==> src/rtl/clk_div_pkg.sv <==
// clk_div_pkg: shared types and helpers for the clk_divider block.
//   state_t   - divider control states (IDLE, RUN, STOP)
//   MIN_DIV   - smallest divisor the block will run with
//   clamp_div - raises divisor requests below MIN_DIV to MIN_DIV
package clk_div_pkg;

  typedef enum logic [1:0] {
    IDLE = 2'd0,
    RUN  = 2'd1,
    STOP = 2'd2
  } state_t;

  localparam int unsigned MIN_DIV = 2;

  function automatic int unsigned clamp_div(input int unsigned v);
    return (v < MIN_DIV) ? MIN_DIV : v;
  endfunction

endpackage

==> src/rtl/clk_divider.sv <==
// clk_divider: programmable integer clock divider feeding the clock buffer.
//
// Produces a registered divided clock (div_clk) from mclk with a period of
// exactly N mclk cycles: N - floor(N/2) cycles high, floor(N/2) cycles low.
// Start and stop are glitch-free, and divisor changes take effect only at
// period boundaries.
//
// Ports:
//   mclk     in   master clock, all logic on posedge
//   rst_n    in   synchronous active-low reset
//   en       in   run request (level)
//   div_val  in   requested divisor, 0/1 clamped to 2
//   div_load in   strobe capturing div_val into the shadow register
//   sync_req in   (CLKDIV_SYNC_EN only) restart the period at the next edge
//   div_clk  out  divided clock
//   tick     out  one-cycle pulse in the cycle div_clk rises
//   busy     out  high whenever the divider is not idle
//   div_act  out  divisor currently in effect
//
// Build option: define CLKDIV_SYNC_EN to add the sync_req phase-align input.
module clk_divider
  import clk_div_pkg::*;
#(
  parameter int unsigned DIV_W   = 8,
  parameter int unsigned DIV_RST = 4
) (
  input  logic             mclk,
  input  logic             rst_n,
  input  logic             en,
  input  logic [DIV_W-1:0] div_val,
  input  logic             div_load,
`ifdef CLKDIV_SYNC_EN
  input  logic             sync_req,
`endif
  output logic             div_clk,
  output logic             tick,
  output logic             busy,
  output logic [DIV_W-1:0] div_act
);

  localparam logic [DIV_W-1:0] RST_DIV = DIV_W'(DIV_RST);

  state_t           state_q, state_d;
  logic [DIV_W-1:0] cnt_q, cnt_d;
  logic [DIV_W-1:0] act_d;
  logic [DIV_W-1:0] shadow_q, shadow_d;
  logic             pend_q, pend_d;
  logic             clk_d, tick_d;

  logic [DIV_W-1:0] hi;
  logic [DIV_W-1:0] cnt_nxt;
  logic             last;
  logic             boundary;
  logic             sync_hit;

  // High phase is the larger half so odd divisors favour high.
  assign hi      = div_act - (div_act >> 1);
  assign last    = (cnt_q == div_act - 1'b1);
  assign cnt_nxt = last ? '0 : cnt_q + 1'b1;

`ifdef CLKDIV_SYNC_EN
  assign sync_hit = sync_req;
`else
  assign sync_hit = 1'b0;
`endif

  always_comb begin
    state_d  = state_q;
    cnt_d    = cnt_q;
    clk_d    = div_clk;
    tick_d   = 1'b0;
    act_d    = div_act;
    shadow_d = shadow_q;
    pend_d   = pend_q;
    boundary = 1'b0;

    unique case (state_q)
      IDLE: begin
        // Every idle edge is a boundary, so a pending load lands at once.
        boundary = 1'b1;
        cnt_d    = '0;
        if (en) begin
          state_d = RUN;
          clk_d   = 1'b1;
          tick_d  = 1'b1;
        end else begin
          clk_d   = 1'b0;
        end
      end
      RUN, STOP: begin
        if (sync_hit) begin
          boundary = 1'b1;
          cnt_d    = '0;
          clk_d    = 1'b1;
          tick_d   = 1'b1;
          state_d  = en ? RUN : STOP;
        end else if (!en && last) begin
          boundary = 1'b1;
          state_d  = IDLE;
          cnt_d    = '0;
          clk_d    = 1'b0;
        end else begin
          // STOP keeps counting; it only differs from RUN in that the
          // period end drops to IDLE instead of wrapping.
          boundary = last;
          cnt_d    = cnt_nxt;
          clk_d    = (cnt_nxt < hi);
          tick_d   = last;
          state_d  = en ? RUN : STOP;
        end
      end
      default: begin
        state_d = IDLE;
        cnt_d   = '0;
        clk_d   = 1'b0;
      end
    endcase

    if (boundary && pend_q) begin
      act_d  = shadow_q;
      pend_d = 1'b0;
    end

    // A load on a boundary edge is captured for the following boundary.
    if (div_load) begin
      shadow_d = DIV_W'(clamp_div(32'(div_val)));
      pend_d   = 1'b1;
    end
  end

  always_ff @(posedge mclk) begin
    if (!rst_n) begin
      state_q  <= IDLE;
      cnt_q    <= '0;
      div_clk  <= 1'b0;
      tick     <= 1'b0;
      div_act  <= RST_DIV;
      shadow_q <= RST_DIV;
      pend_q   <= 1'b0;
    end else begin
      state_q  <= state_d;
      cnt_q    <= cnt_d;
      div_clk  <= clk_d;
      tick     <= tick_d;
      div_act  <= act_d;
      shadow_q <= shadow_d;
      pend_q   <= pend_d;
    end
  end

  assign busy = (state_q != IDLE);

endmodule

==> config.mk <==
export PLATFORM = asap7
export DESIGN_NAME = clk_divider
export DESIGN_NICKNAME = d
export VERILOG_FILES = /design/src/rtl/clk_div_pkg.sv /design/src/rtl/clk_divider.sv
export SDC_FILE = /design/constraint.sdc
export NUM_CORES = 1
export LEC_CHECK = 0
export ABC_AREA = 1
export BUFFER_PORTS_ARGS = -buffer_cell BUFx2_ASAP7_75t_R
export CORE_ASPECT_RATIO = 1.2
export CORE_MARGIN = 1
export CORE_UTILIZATION = 32
export CORNER = BC
export CTS_BUF_LIST = BUFx8_ASAP7_75t_R
export CTS_CLUSTER_DIAMETER = 30
export DETAILED_ROUTE_END_ITERATION = 10
export MAX_ROUTING_LAYER = M5
export PLACE_DENSITY_LB_ADDON = 0.08
export SLEW_MARGIN = 20
export SYNTH_ARGS = -nofsm -noshare
export SYNTH_HDL_FRONTEND = slang
export SYNTH_SLANG_ARGS = --single-unit
==> constraint.sdc <==
# times in ps, capacitances in fF
create_clock -name mclk -period 690 [get_ports mclk]
set_clock_uncertainty 5 [all_clocks]
set_input_delay 207 -clock mclk [delete_from_list [all_inputs] [get_ports mclk]]
set_output_delay 207 -clock mclk [all_outputs]
set_load 2 [all_outputs]
==> reports/metrics.yaml, run 1 <==
outcome:
  outcome: "finished, final reports clean"
routing:
  vias: 1820
  drtPass1Iterations: 2
  drtAntennaViolNets: 0
  avgRoutedWirePerCell_um: 1.51
  finalWirelength_um: 508
  drt_iter0_drc: 15
  drc: 0
  viasPerCell: 5.40
synthesis:
  ys_types: 32
  synth_top_cell_by_area: "DFFHQNx1"
  synth-compound-area-share: 0.201
  synth_comb_area_leader: "simple AND/OR/NAND/NOR gates"
  async_flop_share: 0
  synth-seq-area-share: 0.280
  netlist_area_sq_um: 30.2
  synth-adder-area-share: 0.0130
  syn_nets: 249
  syn_inst: 237
  ys.flop_type: "DFFHQNx1"
  synth_seq_cells: 29
  synth-xor-area-share: 0.141
  syn_avg_cell_area_sq_um: 0.127
  yosys_warnings: 1
  synthTopCellsByArea: "DFFHQNx1, XOR2x2, NAND2x1"
  yosys.area_share.simple: 0.278
  yosysTopAreaCellShare: 0.280
cts:
  cts_root_buf: "BUFx8"
  postCtsSetupBuffers: 0
  cts_hold_buf: 0
  cts_max_level: 2
  clk_pin_slew_ps: 11
  cts.sinks: 29
  clock_latency_ps: 36
  cts_tree: "done"
  cts_resized: 0
  cts_buffers: 5
  ctsLongestPathBuffers: 2
timing:
  finalHoldViolations: 0
  fin_ws_ps: 331
  rsz0062_at_grt: "false"
  worst_pin_slew_ps: 84.4
  drv_slew: 0
  post-route-period-util: 0.520
  slew_headroom: 0.736
  setup_violations: 0
  fin_setup_tns_ps: 0
  fin_crit_ps: 359
  fmax_mhz: 2790
die:
  start_util: 0.326
  core_sq_um: 92.7
  die-area_sq_um: 137
  rows: 39
  ioPinCount: 23
  die_h_um: 12.6
  die_x_um: 10.9
layout:
  insertedDiodeCount: 0
  syn2layout_area_growth_pct: 13.4
  final_core_util: 0.370
  final_nets: 270
  postLayoutCellArea_sq_um: 34.3
  drive_above_1_share: 0.386
  fillCellCount: 489
global_routing:
  grt.total_usage: 0.0640
  gr-total-overflow: 0
  grt_pass1_wl_um: 858
  grt_start_max_net_pins: 12
  grt_pass1_vias: 1806
worst_setup_path:
  slowest_delay_ps: 61
  cp_max_fo: 7
  ff2ff_path_depth: 14
  path_cells: "INVx1, BUFx2"
  cp-end-kind: "output pin"
  slowest_stage: "DFFHQNx1"
  crit_path_start_kind: "flip-flop"
  cp_data_required_time_ps: 478
  arrival_ps: 147
  critPathKind: "reg -> out"
power:
  power_mw: 0.185
  power_density_mw_per_mm2: 5410
  vdd.ir_drop.worst_v: 0.00164
  power_leakage_nw: 21.4
placement:
  portBuffers: 22
  pre_cts_ws_ps: 327
  placed_cell_area_sq_um: 33.2
  routabilityCongestion: 0.543
  hpwl_um: 429
hold_path:
  min_path_type: "reg -> reg"
  whs_path_depth: 1
run:
  maxCapViolations: 0
## state kept, by name, indices dropped and copies added, names as in the netlist
| name | flops |
|---|---|
| cnt_q | 8 |
| div_act | 8 |
| div_clk | 1 |
| pend_q | 1 |
| shadow_q | 8 |
| state_q | 2 |
| tick | 1 |
## cells in the mapped netlist (all sizes together), types with 2 or more instances
cell	count
AO21	15
NAND3	5
AND3	5
AOI21	10
DFFHQN	29
XNOR2	6
NOR3	3
OAI21	12
NOR2	22
MAJ	3
INV	37
OA211	2
NAND2	29
OR4	3
AND2	9
XOR2	20
BUF	8
OA21	16
## through the flow
step	hold WS, ps	cells
after floorplan	29.3	237
after global placement	31.2	329
after detailed placement	31.0	329
after CTS	31.4	337
after global routing	32.6	337
final	31.0	337
## placed cells by master, fill, tap and decap left out, drive strengths merged, types with 2 or more instances in the layout
| cell type | Yosys | layout |
|---|---|---|
| INV | 37 | 40 |
| DFFHQN | 29 | 29 |
| NAND2 | 29 | 29 |
| BUF | 8 | 27 |
| NOR2 | 22 | 22 |
| XOR2 | 20 | 20 |
| OA21 | 16 | 16 |
| AO21 | 15 | 15 |
| OAI21 | 12 | 12 |
| AOI21 | 10 | 10 |
| AND2 | 9 | 9 |
| XNOR2 | 6 | 6 |
| AND3 | 5 | 5 |
| NAND3 | 5 | 5 |
| NOR3 | 3 | 3 |
| MAJ | 3 | 3 |
| OR4 | 3 | 3 |
| OA211 | 2 | 2 |
## routing by layer
layer	GRT usage	wire length (um)	share of wire	vias to the layer above
M7	-	0	0	-
M5	0.0161	14	0.028	0
M4	0.0118	11	0.022	14
M1	-	-	-	781
M3	0.102	267	0.53	40
M2	0.108	214	0.42	985
M6	-	0	0	0
## kinds of logic (layout without fill, tap and decap cells)
| kind of cell | count (synthesis) | count (layout) |
|---|---|---|
| and+or+nand+nor | 77 | 77 |
| DFF | 29 | 29 |
| xor gates and xnor gates | 26 | 26 |
| AOI/OAI and AO/OA | 57 | 57 |
| adders and majority gates | 3 | 3 |
| buffers and inverters | 45 | 67 |
## power by group
group          total [mW]  internal [mW]  switching [mW]
Sequential         0.0739         0.0679         0.00596
Combinational      0.0512         0.0241          0.0271
Clock              0.0603         0.0345          0.0258
## area by class of cell
cell class	instances	area, sq um	share of cell area
timing repair buffer	22	1.60	0.0468
clock buffer	5	0.875	0.0255
tap	78	2.27	0.0664
sequential	29	8.46	0.247
clock inverter	3	0.204	0.00596
inverter	37	1.74	0.0506
multi-input combinational	163	19.1	0.558
## critical path, delay by kind of cell, from the launching register on
| kind | cells | cell delay (ps) |
|---|---|---|
| buf+inv | 2 | 50 |
| flops | 1 | 61 |
## final timing paths
kind          startpoint         end  slack (ps)
max           div_act[3]  div_act[3]         331
min          shadow_q[0]  div_act[0]          31
max reg2reg   div_act[0]     div_clk         391
min reg2reg  shadow_q[0]  div_act[0]          31
Note: power is estimated with default switching activity, not from simulation.
==> run 2: changes to the inputs <==
==> constraint.sdc (replaced) <==
# times in ps, capacitances in fF
create_clock -name mclk -period 304 [get_ports mclk]
set_clock_uncertainty 5 [all_clocks]
set_input_delay 91.2 -clock mclk [delete_from_list [all_inputs] [get_ports mclk]]
set_output_delay 91.2 -clock mclk [all_outputs]
set_load 2 [all_outputs]
==> run 2 against run 1 <==
- power increased by 130%
- sequential share of layout area decreased by 0.37 points
- final cell count increased by 1.8%
- via count decreased by 1.6%
- core utilization increased by 0.57 points
- first-iteration DRC count increased by 87%
- register-to-register slack got worse by 360 ps
- clock power increased by 130%
- critical path type is now reg -> reg
- combinational power increased by 140%
==> reports/metrics.yaml, run 2 (synthesis results as in run 1) <==
outcome:
  outcome: "finished, final reports clean"
die:
  die-area_sq_um: 137  # unchanged
  core_sq_um: 92.7  # unchanged
  start_util: 0.326  # unchanged
  die_x_um: 10.9  # unchanged
  ioPinCount: 23  # unchanged
  rows: 39  # unchanged
  die_h_um: 12.6  # unchanged
power:
  power_density_mw_per_mm2: 12300  # +130%
  vdd.ir_drop.worst_v: 0.00341  # +110%
  power_leakage_nw: 22.0  # +3.1%
  power_mw: 0.427  # +130%
cts:
  cts_hold_buf: 0  # unchanged
  cts_tree: "done"
  clk_pin_slew_ps: 11  # about the same
  cts_root_buf: "BUFx8"
  cts.sinks: 29  # unchanged
  ctsLongestPathBuffers: 2  # unchanged
  postCtsSetupBuffers: 0  # unchanged
  clock_latency_ps: 36  # about the same
  cts_resized: 0  # unchanged
  cts_buffers: 5  # unchanged
  cts_max_level: 2  # unchanged
timing:
  fin_crit_ps: 276
  fin_ws_ps: 27.6  # -303 ps
  rsz0062_at_grt: "false"
  worst_pin_slew_ps: 63.2  # -21.3 ps
  setup_violations: 0  # unchanged
  fin_setup_tns_ps: 0  # unchanged
  worst_hold_slack_ps: 30.3  # -0.677 ps
  drv_slew: 0  # unchanged
  post-route-period-util: 0.909
  slew_headroom: 0.803  # +0.0665
  finalHoldViolations: 0  # unchanged
  fmax_mhz: 3620
hold_path:
  whs_path_depth: 1  # unchanged
  hold_start: "shadow_q[0]"
  whs_endpoint: "div_act[0]"
  min_path_type: "reg -> reg"
worst_setup_path:
  slowest_delay_ps: 59  # -2 ps
  cp_data_required_time_ps: 327  # -151 ps
  cp-end-kind: "flip-flop"
  r2r_start: "div_act[0]"
  critPathKind: "reg -> reg"
  crit_top_cell: "NAND2x2"
  arrival_ps: 299  # +153 ps
  path_cells: "NAND2x2, NOR2x2, NOR2x1, OAI21x1, NAND2x2, NAND3x2, NOR2x2, INVx5, NAND2x2, XNOR2x1, NOR2x1, NAND2x1, AOI21x1, OAI21x1"
  r2r_slack_ps: 28  # -363 ps
  crit_path_start_kind: "flip-flop"
  ff2ff_path_depth: 14  # unchanged
  cp_max_fo: 6  # -1
  reg2reg_to: "div_clk"
  slowest_stage: "DFFHQNx1"
routing:
  viasPerCell: 5.22  # -3.3%
  drc: 0  # unchanged
  drtPass1Iterations: 2  # unchanged
  finalWirelength_um: 522  # +2.8%
  avgRoutedWirePerCell_um: 1.52  # +0.96%
  vias: 1791  # -1.6%
  drt_iter0_drc: 28  # +13
  drtAntennaViolNets: 0  # unchanged
layout:
  syn2layout_area_growth_pct: 15.2
  reg_top3: "cnt_q: 8 flops, div_act: 8 flops, shadow_q: 8 flops"
  layout_common_cells: "INVx1, DFFHQNx1, BUFx2"
  final_common_cell: "INVx1"
  instances_no_fill: 343  # +1.8%
  drive_above_1_share: 0.400  # +0.0139
  insertedDiodeCount: 0  # unchanged
  final_nets: 276  # +2.2%
placement:
  pre_cts_ws_ps: 19.9  # -307 ps
  portBuffers: 22  # unchanged
  routabilityCongestion: 0.574  # +5.7%
  place_inst: 335  # +1.8%
  hpwl_um: 436  # +1.7%
global_routing:
  gr-total-overflow: 0  # unchanged
  grt.total_usage: 0.0649  # +0.000909
  grt_start_max_net_pins: 12  # unchanged
  grt_pass1_vias: 1816  # +0.55%
  grt_pass1_wl_um: 841  # -2.0%
run:
  maxCapViolations: 0  # unchanged
run 2: power by group:
part	internal, mW	switching, mW
Combinational	0.0574	0.0653
Clock	0.0784	0.0611
Sequential	0.154	0.0104
Total	0.290	0.137
run 2: cell type report:
cell class	instances	area (sq um)
tap	78	2.27
clock buffer	5	0.875
clock inverter	3	0.204
inverter	37	1.74
sequential	29	8.46
multi-input combinational	163	19.1
timing repair buffer	28	2.13
fill	510	57.9
run 2: critical path, delay by kind of cell, from the launching register on:
| kind | cells | cell delay (ps) |
|---|---|---|
| AND/OR/NAND/NOR | 9 | 140 |
| flip-flops | 1 | 59 |
| AO/OA/AOI/OAI | 3 | 28 |
| XOR/XNOR | 1 | 19 |
| buffers and inverters | 1 | 12 |
run 2: layer usage:
metal | track usage | up-vias | routed length [um]
M7 | - | - | 0
M6 | - | 0 | 0
M5 | 0.0197 | 0 | 15
M4 | 0.0159 | 13 | 17
M3 | 0.110 | 38 | 282
M1 | - | 794 | -
M2 | 0.0959 | 946 | 206
run 2: worst max-delay path by stage:
| stage | endpoint | depth (start not counted) | from |
|---|---|---|---|
| final | div_clk | 14 | div_act[0] |
| after global routing | div_clk | 14 | div_act[0] |
| after CTS | div_clk | 14 | div_act[0] |
| after detailed placement | div_clk | 14 | div_act[0] |
| after global placement | div_clk | 14 | div_act[0] |
| after floorplan | div_act[5] | 10 | div_act[2] |
run 2: through the flow:
stage	cell area, sq um	util
global placement	33.7	0.364
global route	34.8	0.375
CTS	34.8	0.375
floorplan	30.2	-
finish	34.8	0.375
detailed placement	33.7	0.364
